`config.mk`:
```
export PLATFORM = asap7
export DESIGN_NAME = zapper_shot_ctrl
export DESIGN_NICKNAME = d
export VERILOG_FILES = /design/src/rtl/zapper_pkg.sv /design/src/rtl/zapper_sync.sv /design/src/rtl/zapper_shot_ctrl.sv
export SDC_FILE = /design/constraint.sdc
export NUM_CORES = 1
export LEC_CHECK = 0
export ABC_AREA = 1
export BUFFER_PORTS_ARGS = -buffer_cell BUFx2_ASAP7_75t_R
export CAP_MARGIN = 20
export CORE_MARGIN = 1.5
export CORE_UTILIZATION = 39
export CORNER = TC
export DETAILED_ROUTE_END_ITERATION = 8
export GPL_TIMING_DRIVEN = 1
export PLACE_DENSITY = 0.68
export SLEW_MARGIN = 40
export SYNTH_ARGS = -nofsm -noshare
export SYNTH_HDL_FRONTEND = slang
export SYNTH_HIERARCHICAL = 1
export SYNTH_MINIMUM_KEEP_SIZE = 0
export SYNTH_SLANG_ARGS = --single-unit
```
`constraint.sdc`:
```
# times in ps, capacitances in fF
create_clock -name clk -period 220 [get_ports clk]
set_input_delay 33 -clock clk [delete_from_list [all_inputs] [get_ports clk]]
set_output_delay 33 -clock clk [all_outputs]
set_load 3 [all_outputs]
```
`src/rtl/zapper_pkg.sv`:
```
// Shared definitions for the zapper light-gun shot sequencer: FSM state
// encoding, command/status bit positions, default register address and
// debounce length, plus the status-word packing helper.
package zapper_pkg;

    typedef enum logic [2:0] {
        ST_IDLE    = 3'd0,
        ST_WAIT_VS = 3'd1,
        ST_BLANK   = 3'd2,
        ST_TARGET  = 3'd3,
        ST_DONE    = 3'd4
    } state_t;

    // Command word bit positions
    localparam int CMD_ARM    = 0;
    localparam int CMD_CLEAR  = 1;
    localparam int CMD_SWTRIG = 2;

    // Status word bit positions
    localparam int STAT_DONE    = 0;
    localparam int STAT_HIT     = 1;
    localparam int STAT_FAULT   = 2;
    localparam int STAT_ARM     = 3;
    localparam int STAT_CNT_LSB = 4;

    localparam logic [15:0] DEFAULT_CMD_ADDR   = 16'hBFFC;
    localparam logic [15:0] DEFAULT_DEB_CYCLES = 16'd50000;

    // Low byte of the status word; upper bits are always zero.
    function automatic logic [7:0] pack_status(input logic [3:0] cnt,
                                               input logic       arm,
                                               input logic       fault,
                                               input logic       hit,
                                               input logic       done);
        logic [7:0] s;
        s                       = '0;
        s[STAT_DONE]            = done;
        s[STAT_HIT]             = hit;
        s[STAT_FAULT]           = fault;
        s[STAT_ARM]             = arm;
        s[STAT_CNT_LSB +: 4]    = cnt;
        return s;
    endfunction

endpackage

```
`src/rtl/zapper_sync.sv`:
```
// Trigger conditioning: 2-FF synchronizer followed by a rising-edge pulse.
// With ZAPPER_DEBOUNCE_EN defined, the pulse is only produced once the
// synchronized level has been stable high for DEB_CYCLES clocks, and the
// filtered level must then be stable low for DEB_CYCLES before re-arming.
module zapper_sync
    import zapper_pkg::*;
#(
    parameter logic [15:0] DEB_CYCLES = DEFAULT_DEB_CYCLES
) (
    input  logic clk,
    input  logic reset,
    input  logic i_async,
    output logic o_rise
);

    logic r_meta;
    logic r_sync;

    // Two-stage synchronizer for the asynchronous input
    always_ff @(posedge clk) begin
        if (!reset) begin
            r_meta <= 1'b0;
            r_sync <= 1'b0;
        end else begin
            r_meta <= i_async;
            r_sync <= r_meta;
        end
    end

`ifdef ZAPPER_DEBOUNCE_EN
    logic        r_deb;
    logic [15:0] r_debCnt;
    logic        w_debDone;

    assign w_debDone = (r_debCnt == (DEB_CYCLES - 16'd1));

    // Filtered level follows the synced level only after a full stable run
    always_ff @(posedge clk) begin
        if (!reset) begin
            r_deb    <= 1'b0;
            r_debCnt <= '0;
        end else if (r_sync == r_deb) begin
            r_debCnt <= '0;
        end else if (w_debDone) begin
            r_deb    <= r_sync;
            r_debCnt <= '0;
        end else begin
            r_debCnt <= r_debCnt + 16'd1;
        end
    end

    assign o_rise = w_debDone & r_sync & ~r_deb;
`else
    logic r_prev;

    // Previous synced level, used for raw rising-edge detection
    always_ff @(posedge clk) begin
        if (!reset) begin
            r_prev <= 1'b0;
        end else begin
            r_prev <= r_sync;
        end
    end

    assign o_rise = r_sync & ~r_prev;
`endif

endmodule

```
`src/rtl/zapper_shot_ctrl.sv`:
```
// Zapper shot sequencer. The CPU arms the block through the command
// register (or fires it directly with SWTRIG); a trigger edge then blanks
// one video frame and shows the target for the next, sampling the
// photodiode in each. Results are latched in a registered status word.
// Optional trigger debounce is enabled by defining ZAPPER_DEBOUNCE_EN.
module zapper_shot_ctrl
    import zapper_pkg::*;
#(
    parameter int                       WIDTH         = 16,
    parameter int                       RAM_ADDR_BITS = 16,
    parameter logic [RAM_ADDR_BITS-1:0] CMD_ADDR      = RAM_ADDR_BITS'(DEFAULT_CMD_ADDR),
    parameter logic [15:0]              DEB_CYCLES    = DEFAULT_DEB_CYCLES
) (
    input  logic                     clk,
    input  logic                     reset,
    input  logic                     memwrite,
    input  logic [RAM_ADDR_BITS-1:0] adr,
    input  logic [WIDTH-1:0]         writedata,
    input  logic                     trigger_in,
    input  logic                     detect_in,
    input  logic                     vsync_pulse,
    output logic                     blank_screen,
    output logic                     show_target,
    output logic                     busy,
    output logic [WIDTH-1:0]         status
);

    state_t     r_state;
    logic       r_arm;
    logic       r_done;
    logic       r_hit;
    logic       r_fault;
    logic [3:0] r_shotCnt;
    logic       r_blank;
    logic       r_show;
    logic       r_busy;
    logic [WIDTH-1:0] r_status;
    logic       r_detMeta;
    logic       r_detSync;

    logic w_trigRise;
    logic w_cmdWr;
    logic w_start;

    zapper_sync #(
        .DEB_CYCLES (DEB_CYCLES)
    ) u_trigSync (
        .clk     (clk),
        .reset   (reset),
        .i_async (trigger_in),
        .o_rise  (w_trigRise)
    );

    assign w_cmdWr = memwrite && (adr == CMD_ADDR);
    assign w_start = (w_trigRise && r_arm) || (w_cmdWr && writedata[CMD_SWTRIG]);

    // Photodiode synchronizer; only the level is needed, no edge
    always_ff @(posedge clk) begin
        if (!reset) begin
            r_detMeta <= 1'b0;
            r_detSync <= 1'b0;
        end else begin
            r_detMeta <= detect_in;
            r_detSync <= r_detMeta;
        end
    end

    // Command decode and shot sequence; state transitions override commands
    always_ff @(posedge clk) begin
        if (!reset) begin
            r_state   <= ST_IDLE;
            r_arm     <= 1'b0;
            r_done    <= 1'b0;
            r_hit     <= 1'b0;
            r_fault   <= 1'b0;
            r_shotCnt <= '0;
            r_blank   <= 1'b0;
            r_show    <= 1'b0;
            r_busy    <= 1'b0;
        end else begin
            if (w_cmdWr && writedata[CMD_ARM]) begin
                r_arm <= 1'b1;
            end
            if (w_cmdWr && writedata[CMD_CLEAR]) begin
                r_done <= 1'b0;
                if (r_state == ST_IDLE) begin
                    r_hit   <= 1'b0;
                    r_fault <= 1'b0;
                end
            end

            case (r_state)
                ST_IDLE: begin
                    if (w_start) begin
                        r_state <= ST_WAIT_VS;
                        r_hit   <= 1'b0;
                        r_fault <= 1'b0;
                        r_busy  <= 1'b1;
                    end
                end
                ST_WAIT_VS: begin
                    if (vsync_pulse) begin
                        r_state <= ST_BLANK;
                        r_blank <= 1'b1;
                    end
                end
                ST_BLANK: begin
                    if (r_detSync) begin
                        r_fault <= 1'b1;
                    end
                    if (vsync_pulse) begin
                        r_state <= ST_TARGET;
                        r_blank <= 1'b0;
                        r_show  <= 1'b1;
                    end
                end
                ST_TARGET: begin
                    if (r_detSync) begin
                        r_hit <= 1'b1;
                    end
                    if (vsync_pulse) begin
                        r_state   <= ST_DONE;
                        r_show    <= 1'b0;
                        r_busy    <= 1'b0;
                        r_done    <= 1'b1;
                        r_arm     <= 1'b0;
                        r_shotCnt <= r_shotCnt + 4'd1;
                    end
                end
                ST_DONE: begin
                    r_state <= ST_IDLE;
                end
                default: begin
                    r_state <= ST_IDLE;
                    r_blank <= 1'b0;
                    r_show  <= 1'b0;
                    r_busy  <= 1'b0;
                end
            endcase
        end
    end

    // Status word trails the flag registers by one clock
    always_ff @(posedge clk) begin
        if (!reset) begin
            r_status <= '0;
        end else begin
            r_status <= WIDTH'(pack_status(r_shotCnt, r_arm, r_fault, r_hit, r_done));
        end
    end

    assign blank_screen = r_blank;
    assign show_target  = r_show;
    assign busy         = r_busy;
    assign status       = r_status;

endmodule
```
==> results.yml, run 1 <==
clocking:
  htreeDepth: 1
  cts.sinks: 27
  cts_tree: "done"
  clock_latency_ps: 53
  ctsResizeCount: 0
  clk_pin_slew_ps: 48
  cts_buffer_depth: 2
  cts_buffers: 3
  cts_root_buffer: "BUFx2"
critical_path:
  crit_slowest_cell: "DFFHQNx1"
  ff2ff_path_depth: 7
  path_class: "reg -> reg"
  path_buf_inv: 2
  path_common_cell: "INVx2"
  path_delay_family: "simple AND/OR/NAND/NOR gates"
  worstPathCellList: "INVx2, AND3x4, NAND2x2, NOR2x2, INVx2, OR3x1, AND2x4"
  cp-end-kind: "flop"
  cp.arrival_ps: 260
  start_kind: "flop"
  crit_cells: 7
  crit_required_ps: 263
  cpPeakStageDelay_ps: 75
  crit_path_max_fanout: 5
yosys:
  synth_xor_area_share_pct: 0.798
  post_synth_main_area_contributors: "DFFHQNx1 39%, NOR2x1 7.8%, INVx1 6.3%, NAND2x1 5.7%, NAND3x1 5.6%"
  ys_ff_latch: 27
  synth_comb_area_leader: "simple AND/OR/NAND/NOR gates"
  async_flop_share_pct: 0
  yosysUniqueCellTypes: 25
  synth-simple-area-share_pct: 33.4
  ys_warn_count: 33
  synth_flop_cell: "DFFHQNx1"
  synthAdderAreaFrac_pct: 0
  synth_compound_area_share_pct: 14.5
  syn_avg_cell_area_um2: 0.123
  syn-cell-area_um2: 20.1
  synth_area_leader_cell: "DFFHQNx1"
  synth_top_area_share_pct: 39.2
  synth_cells: 164
  ys_seq_area_share_pct: 39.2
finish:
  instances_no_fill: 266
  final_layout_size_suffix_gt1_share_pct: 38.8
  layout_commonest_cell: "BUFx2"
  fillers: 289
  area_delta_synth_final_pct: 26.8
  final_cell_mix: "41 x BUFx2, 29 x INVx1, 27 x DFFHQNx1"
  n_antenna_cell: 0
  nets: 253
floorplanning:
  rows: 26
  pin_count: 57
  dieWidth_um: 10.2
  coreArea_um2: 50.0
  start_util_pct: 40.2
  die-area_um2: 104
  dieHeight_um: 10.2
pwr:
  internal_power_uw: 215
  ir_worst_vdd_mv: 3.61
  switching_share_pct: 21.9
  switchingPower_uw: 60.3
  seqPwrFrac_pct: 52.8
  p_per_area_nw_per_um2: 10800
  p_leak_uw: 0.0235
  pwr-share-clk_pct: 37.9
  comb_power_share_pct: 9.4
worst_hold_path:
  hp-class: "in -> reg"
  hold_depth: 3
sta:
  slew_viol_final: 0
  finalSetupTns_ps: 0
  setup_viol: 0
  skew_ps: 5.91
  finalCriticalPeriod_ps: 217
  rsz0062_at_grt: "true"
  fin_crit_sh_pct: 98.9
  fmax_ghz: 4.60
  hold_viol_final: 0
  tightest_slew_ps: 59.7
  whs_ps: 6.89
  relSlewSlack_pct: 81.3
  worst_slack_ps: 2.50
routing:
  dr.pass1.iters: 3
  dr.first_iter.drc_count: 10
  vias: 1240
  drtAntennaViolNets: 0
  routed_wl_um: 306
  drc_errors: 0
  viasPerCell: 4.66
  wl_per_cell_um: 1.15
global_routing:
  grt_pass1_wl_um: 510
  grt_start_max_net_pins: 17
  grt_pass1_vias: 1205
  grt_usage_pct: 3.90
  grt-ovfl-total: 0
placement:
  place_congestion: 0.500
  portBuffers: 35
  pre_cts_ws_ps: 4.93
  hpwlAfterDp_um: 270
  dp_cells: 255
job:
  max_cap_viol_count: 0
run_status:
  status: "completed"
==> timing repair <==
action	CTS	global route
setup buffers	2	2
endpoints found under the setup margin	1	2
hold buffers	2	1
hold endpoints to repair	2	1
pin swaps	1	1
==> metal layers <==
metal	wire [um]	vias to the layer above	track usage, %
M3	123	51	6.94
M4	44	12	3.08
M5	11	0	1.66
M6	0	0	0
M2	126	596	7.60
M7	0	-	0
M1	-	581	-
==> layout make-up <==
| cell class | instances | area (um^2) | area share (%) |
|---|---|---|---|
| Timing Repair Buffer | 48 | 3.65 | 14.3 |
| Inverter | 35 | 1.68 | 6.58 |
| Tie cell | 8 | 0.350 | 1.37 |
| Tap cell | 52 | 1.52 | 5.95 |
| Multi-Input combinational cell | 92 | 9.78 | 38.4 |
| Clock buffer | 4 | 0.656 | 2.57 |
| Sequential cell | 27 | 7.87 | 30.9 |
==> tightest hold or removal path: cells and delay by family <==
kind | cells | cell delay, ps
buffers and inverters | 2 | 32
AND/OR/NAND/NOR | 1 | 17
==> registers in the layout (all words and copies together) (netlist names) <==
signal	flops
r_shotCnt	4
r_detMeta	1
r_detSync	1
u_trigSync/r_prev	1
show_target	1
r_hit	1
u_trigSync/r_meta	1
blank_screen	1
r_state	3
status	8
r_arm	1
r_done	1
busy	1
r_fault	1
u_trigSync/r_sync	1
==> Yosys cell counts, types with 2 or more instances <==
library cell	n
INVx1	29
DFFHQNx1	27
NOR2x1	18
NAND2x1	13
AND2x2	8
AOI21x1	8
BUFx2	8
OAI21x1	8
NAND3x1	7
AND3x1	5
AO21x1	5
OA21x2	5
INVx2	4
NOR2x2	4
AND2x4	2
INVx4	2
OR2x2	2
OR3x1	2
==> per-stage QoR <==
stage,instance area (um^2),total power (uW),utilization (%)
floorplan,20.4,168,-
global placement,24.3,177,48.5
detailed placement,24.3,177,48.5
CTS,25.3,277,50.5
global route,25.5,284,51.0
finish,25.5,276,51.0
==> worst paths after layout <==
path | start | to | slack, ps
max | r_state[0]$_SDFFE_PN0P_ | r_shotCnt[2]$_SDFFE_PN0P_ | 3
min | detect_in | r_detMeta$_SDFF_PN0_ | 7
max reg2reg | r_state[0]$_SDFFE_PN0P_ | r_shotCnt[2]$_SDFFE_PN0P_ | 3
min reg2reg | r_done$_SDFF_PN0_ | status[0]$_SDFF_PN0_ | 47
==> power groups by stage <==
stage,clock network (uW),logic [uW],registers [uW]
final,104,25.8,145
after global routing,111,27.1,146
after CTS,106,25.5,145
after detailed placement,0,24.9,152
after global placement,0,24.8,152
after floorplan,0,16.0,152
==> cells by family (layout without fill, tap and decap cells) <==
| kind of cell | count (synthesis) | after routing |
|---|---|---|
| compound gates | 27 | 27 |
| xor+xnor | 1 | 1 |
| buf+inv | 44 | 87 |
| flops | 27 | 27 |
| other cells | 1 | 8 |
| simple gates | 64 | 64 |
Power figures use the tool's default switching activity.
==> run 2, diff against run 1 <==
CTS_CLUSTER_SIZE = 40   (was unset)
clock period = 200 ps   (was 220 ps; I/O delays follow)
==> run 2 against run 1 <==
- the flow now finishes with violations (negative setup slack)
- non-clock buffer count up 8
- clock power up 12%
- utilization up 1.6 points
- die area unchanged
- clock skew down 0.67 ps
- register-to-register slack worse by 13 ps
- fmax up 3.2%
- setup slack worse by 13 ps
- clock-buffer cell count unchanged
- first-iteration DRC count down 50%
- total power up 11%
- sequential power up 10%
- critical endpoint unchanged
- largest cell class unchanged
- highest routed layer unchanged
==> results.yml, run 2 (synthesis gave the netlist of run 1 again) <==
run_status:
  status: "finished, violations left"
  violations: "negative setup slack"
finish:
  layout_commonest_cell: "BUFx2"
  n_antenna_cell: 0
  fillers: 285
  final_layout_size_suffix_gt1_share_pct: 43.7
  largest_register_ffs: 8
  area_delta_synth_final_pct: 30.9
  utilization_pct: 52.6
  finalInstanceArea_um2: 26.3
  final_cell_mix: "42 x BUFx2, 27 x INVx1, 27 x DFFHQNx1"
  nets: 261
global_routing:
  top_usage_layer: "M2"
  grt_start_max_net_pins: 17
  grt_usage_pct: 4.05
  grt_pass1_vias: 1270
  grt_util_m4_pct: 3.00
  grt_use_m2_pct: 8.92
  grt-ovfl-total: 0
  grt_pass1_wl_um: 540
  grt_use_m3_pct: 6.82
pwr:
  p_leak_uw: 0.0253
  p_total_uw: 305
  p_per_area_nw_per_um2: 11600
  ir_worst_vdd_mv: 4.60
sta:
  relSlewSlack_pct: 77.8
  setup_viol: 11
  hold_viol_final: 0
  finalCriticalPeriod_ps: 211
  whs_ps: 4.32
  slew_viol_final: 0
  worst_slack_ps: -10.9
  skew_ps: 5.25
  tightest_slew_ps: 71.1
  rsz0062_at_grt: "true"
  fin_crit_sh_pct: 105
  fmax_ghz: 4.74
critical_path:
  crit_path_max_fanout: 4
  cp.arrival_ps: 255
  start_kind: "flop"
  path_class: "reg -> reg"
  crit_required_ps: 244
  cp-end-kind: "flop"
worst_hold_path:
  hp-class: "in -> reg"
clocking:
  htreeDepth: 1
  clk_pin_slew_ps: 48
  clock_latency_ps: 52
  cts.sinks: 27
  cts_buffers: 3
  cts_buffer_depth: 2
  cts_root_buffer: "BUFx2"
  cts_tree: "done"
routing:
  routed_wl_um: 321
  drtAntennaViolNets: 0
  wl_per_cell_um: 1.17
  drc_errors: 0
  dr.first_iter.drc_count: 5
  dr.pass1.iters: 2
  viasPerCell: 4.78
  vias: 1309
floorplanning:
  coreArea_um2: 50.0
  pin_count: 57
  die-area_um2: 104
  start_util_pct: 40.2
  rows: 26
  dieWidth_um: 10.2
  dieHeight_um: 10.2
job:
  max_cap_viol_count: 0
placement:
  portBuffers: 35
  dpl-instance-area_um2: 24.9
  place_congestion: 0.497
  hpwlAfterDp_um: 278
==> run 2: cell types whose count changed in the layout (fill, tap and decap cells not counted), moves of 2 or more <==
cell	previous run	this run
AND3x1	5	2
BUFx3	10	17
AND3x2	0	3
INVx2	4	6
INVx1	29	27
==> run 2: path summary, 6_finish.rpt <==
check / from / end / slack [ps] / depth (start not counted)
min: vsync_pulse / blank_screen$_SDFFE_PN0P_ / 4 / 3
max reg2reg: r_state[1]$_SDFFE_PN0P_ / r_shotCnt[2]$_SDFFE_PN0P_ / -11 / 7
max: r_state[1]$_SDFFE_PN0P_ / r_shotCnt[2]$_SDFFE_PN0P_ / -11 / 7
min reg2reg: r_done$_SDFF_PN0_ / status[0]$_SDFF_PN0_ / 46 / 1
==> run 2: repair_timing <==
action | 4_1_cts | 5_1_grt
setup endpoints to repair | 10 | 13
hold buffers | 2 | 2
hold endpoints to repair | 2 | 2
gates resized for setup | 2 | 2
pin swaps | 5 | 9
setup buffers | 2 | 2
==> run 2: per-stage QoR <==
stage	instances	setup slack (ps)	TNS [ps]
6_report	274	-10.9	-78.4
3_3_place_gp	262	-9.34	-43.5
3_5_place_dp	262	-9.47	-44.8
4_1_cts	270	-13.5	-84.5
5_1_grt	274	-19.1	-156
2_1_floorplan	171	-4.79	-15.4
==> run 2: metal layers <==
| metal | share of wire, % | routed length (um) |
|---|---|---|
| M5 | 3.7 | 12 |
| M7 | 0 | 0 |
| M3 | 40 | 128 |
| M2 | 43 | 137 |
| M4 | 13 | 42 |
| M6 | 0 | 0 |
==> run 2: power breakdown <==
part	internal, uW	switching [uW]
logic	13.2	16.1
clock network	65.1	51.1
registers	159	0.767
total	237	67.9
==> run 2: worst max-delay path, stage by stage (launching register included) <==
cell and delay (ps):
DFFHQNx1 78, INVx4 13, AND3x4 30, NAND2x2 18, NOR2x2 15, INVx2 11
OR3x1 17, AND2x4 18
==> run 2: cell type report <==
class / count / area [um^2] / area share [%]
tap: 52 / 1.52 / 5.76
timing repair buffer: 56 / 4.33 / 16.5
clock buffer: 4 / 0.656 / 2.49
multi-input combinational: 92 / 9.89 / 37.6
sequential: 27 / 7.87 / 29.9
tie: 8 / 0.350 / 1.33
inverter: 35 / 1.71 / 6.48
==> run 3, diff against run 2 <==
CORE_MARGIN = unset   (was 1.5)
==> run 3 against run 2 <==
- the flow still finishes with violations (negative setup slack)
- first-iteration DRC count increased to 2.6 times the previous value
- global-route usage rose by 0.50 points
- via count is 0.69% lower
- flip-flop and latch count did not move
- clock-buffer cell count is the same
- combinational power fell by 3%
- total power decreased by 11%
- fmax barely moved
- sequential share of layout area up 0.13 points
- register-to-register slack barely moved
- highest routed layer unchanged
==> results.yml, run 3 (synthesis gave the netlist of run 1 again) <==
placement:
  hpwlAfterDp_um: 254
  place_congestion: 0.496
  pre_cts_ws_ps: -9.12
  portBuffers: 35
finish:
  final_layout_size_suffix_gt1_share_pct: 42.5
  n_antenna_cell: 0
  fillers: 291
  nets: 260
  area_delta_synth_final_pct: 30.3
  largest_register_ffs: 8
  utilization_pct: 52.4
  layout_commonest_cell: "BUFx2"
  final_cell_mix: "40 x BUFx2, 28 x INVx1, 27 x DFFHQNx1"
floorplanning:
  coreArea_um2: 50.0
  dieHeight_um: 9.18
  die-area_um2: 84.3
  pin_count: 57
  rows: 26
  dieWidth_um: 9.18
  start_util_pct: 40.2
clocking:
  cts_root_buffer: "BUFx2"
  clock_latency_ps: 51
  cts.sinks: 27
  cts_tree: "done"
  htreeDepth: 1
  cts_buffers: 3
  clk_pin_slew_ps: 45
  cts_buffer_depth: 2
sta:
  finalCriticalPeriod_ps: 211
  fin_crit_sh_pct: 105
  setup_viol: 8
  worst_slack_ps: -11.0
  relSlewSlack_pct: 81.1
  rsz0062_at_grt: "true"
  slew_viol_final: 0
  finalSetupTns_ps: -40.0
  hold_viol_final: 0
  whs_ps: 4.94
  tightest_slew_ps: 60.5
  fmax_ghz: 4.74
  skew_ps: 5.28
global_routing:
  grt-ovfl-total: 0
  grt_usage_pct: 4.55
  grt_start_max_net_pins: 16
  grt_pass1_vias: 1307
  grt_pass1_wl_um: 506
critical_path:
  cp.arrival_ps: 253
  start_kind: "flop"
  path_class: "reg -> reg"
  regToRegSetupSlack_ps: -11
  ff2ff_path_depth: 6
  cp-end-kind: "flop"
  crit_start: "r_state[2]$_SDFFE_PN0P_"
  worstReg2RegEnd: "r_shotCnt[2]$_SDFFE_PN0P_"
  crit_path_max_fanout: 5
  crit_required_ps: 242
  reg2reg_from: "r_state[2]$_SDFFE_PN0P_"
routing:
  routed_wl_um: 286
  drc_errors: 0
  dr.first_iter.drc_count: 13
  drtAntennaViolNets: 0
  viasPerCell: 4.76
  vias: 1300
  dr.pass1.iters: 2
  wl_per_cell_um: 1.05
pwr:
  p_per_area_nw_per_um2: 10300
  p_total_uw: 271
  p_leak_uw: 0.0255
  ir_worst_vdd_mv: 2.87
worst_hold_path:
  hold_end: "show_target$_SDFFE_PN0P_"
  hp-class: "in -> reg"
  hold_depth: 3
  hp-start: "vsync_pulse"
run_status:
  status: "finished, violations left"
  violations: "negative setup slack"
job:
  max_cap_viol_count: 0
## run 3: worst max-delay path by stage
stage | slack, ps | endpoint
finish | -11 | r_shotCnt[2]$_SDFFE_PN0P_
floorplan | -5 | r_fault$_SDFF_PN0_
global route | -18 | r_fault$_SDFF_PN0_
global placement | -9 | r_fault$_SDFF_PN0_
detailed placement | -9 | r_shotCnt[2]$_SDFFE_PN0P_
CTS | -10 | r_shotCnt[2]$_SDFFE_PN0P_
## run 3: cell type report
cell class | count | area, um^2 | area share, %
clock buffers | 4 | 0.423 | 1.61
inverters | 35 | 1.72 | 6.57
multi-input cells | 92 | 9.99 | 38.1
flip-flops and latches | 27 | 7.87 | 30.1
well taps | 52 | 1.52 | 5.79
tie cells | 8 | 0.350 | 1.34
repair buffers | 55 | 4.33 | 16.5
## run 3: per-layer routing
| layer | routed length (um) | global-route usage, % | vias up | share of wire [%] |
|---|---|---|---|---|
| M1 | - | - | 595 | - |
| M2 | 119 | 9.22 | 631 | 42 |
| M3 | 123 | 8.57 | 61 | 43 |
| M4 | 32 | 3.07 | 13 | 11 |
| M5 | 10 | 1.40 | 0 | 3.5 |
| M6 | 0 | 0 | 0 | 0 |
| M7 | 0 | 0 | - | 0 |
## run 3: worst max-delay path, stage by stage, from the launching register on
cell and delay, ps:
DFFHQNx1 74, AND3x4 42, NAND2x2 22, NOR2x2 15
INVx2 11, OR3x1 17, AND2x4 18
## run 3: timing repair
item	CTS	global route
endpoints found under the setup margin	9	10
setup buffers	5	0
hold buffers	2	0
pin swaps	8	1
gates resized for setup	7	0
endpoints found under the hold margin	2	0
## run 3: metrics by stage
stage	instances	area, um^2
2_1_floorplan	171	20.4
3_3_place_gp	262	24.9
3_5_place_dp	262	24.9
4_1_cts	273	26.2
5_1_grt	273	26.2
6_report	273	26.2
## run 3: where the power goes
group,switching (uW),total [uW],leakage (uW),internal [uW]
Clock,45.9,82.5,0.000512,36.5
Sequential,0.773,160,0.00593,159
Combinational,15.8,28.5,0.0190,12.7
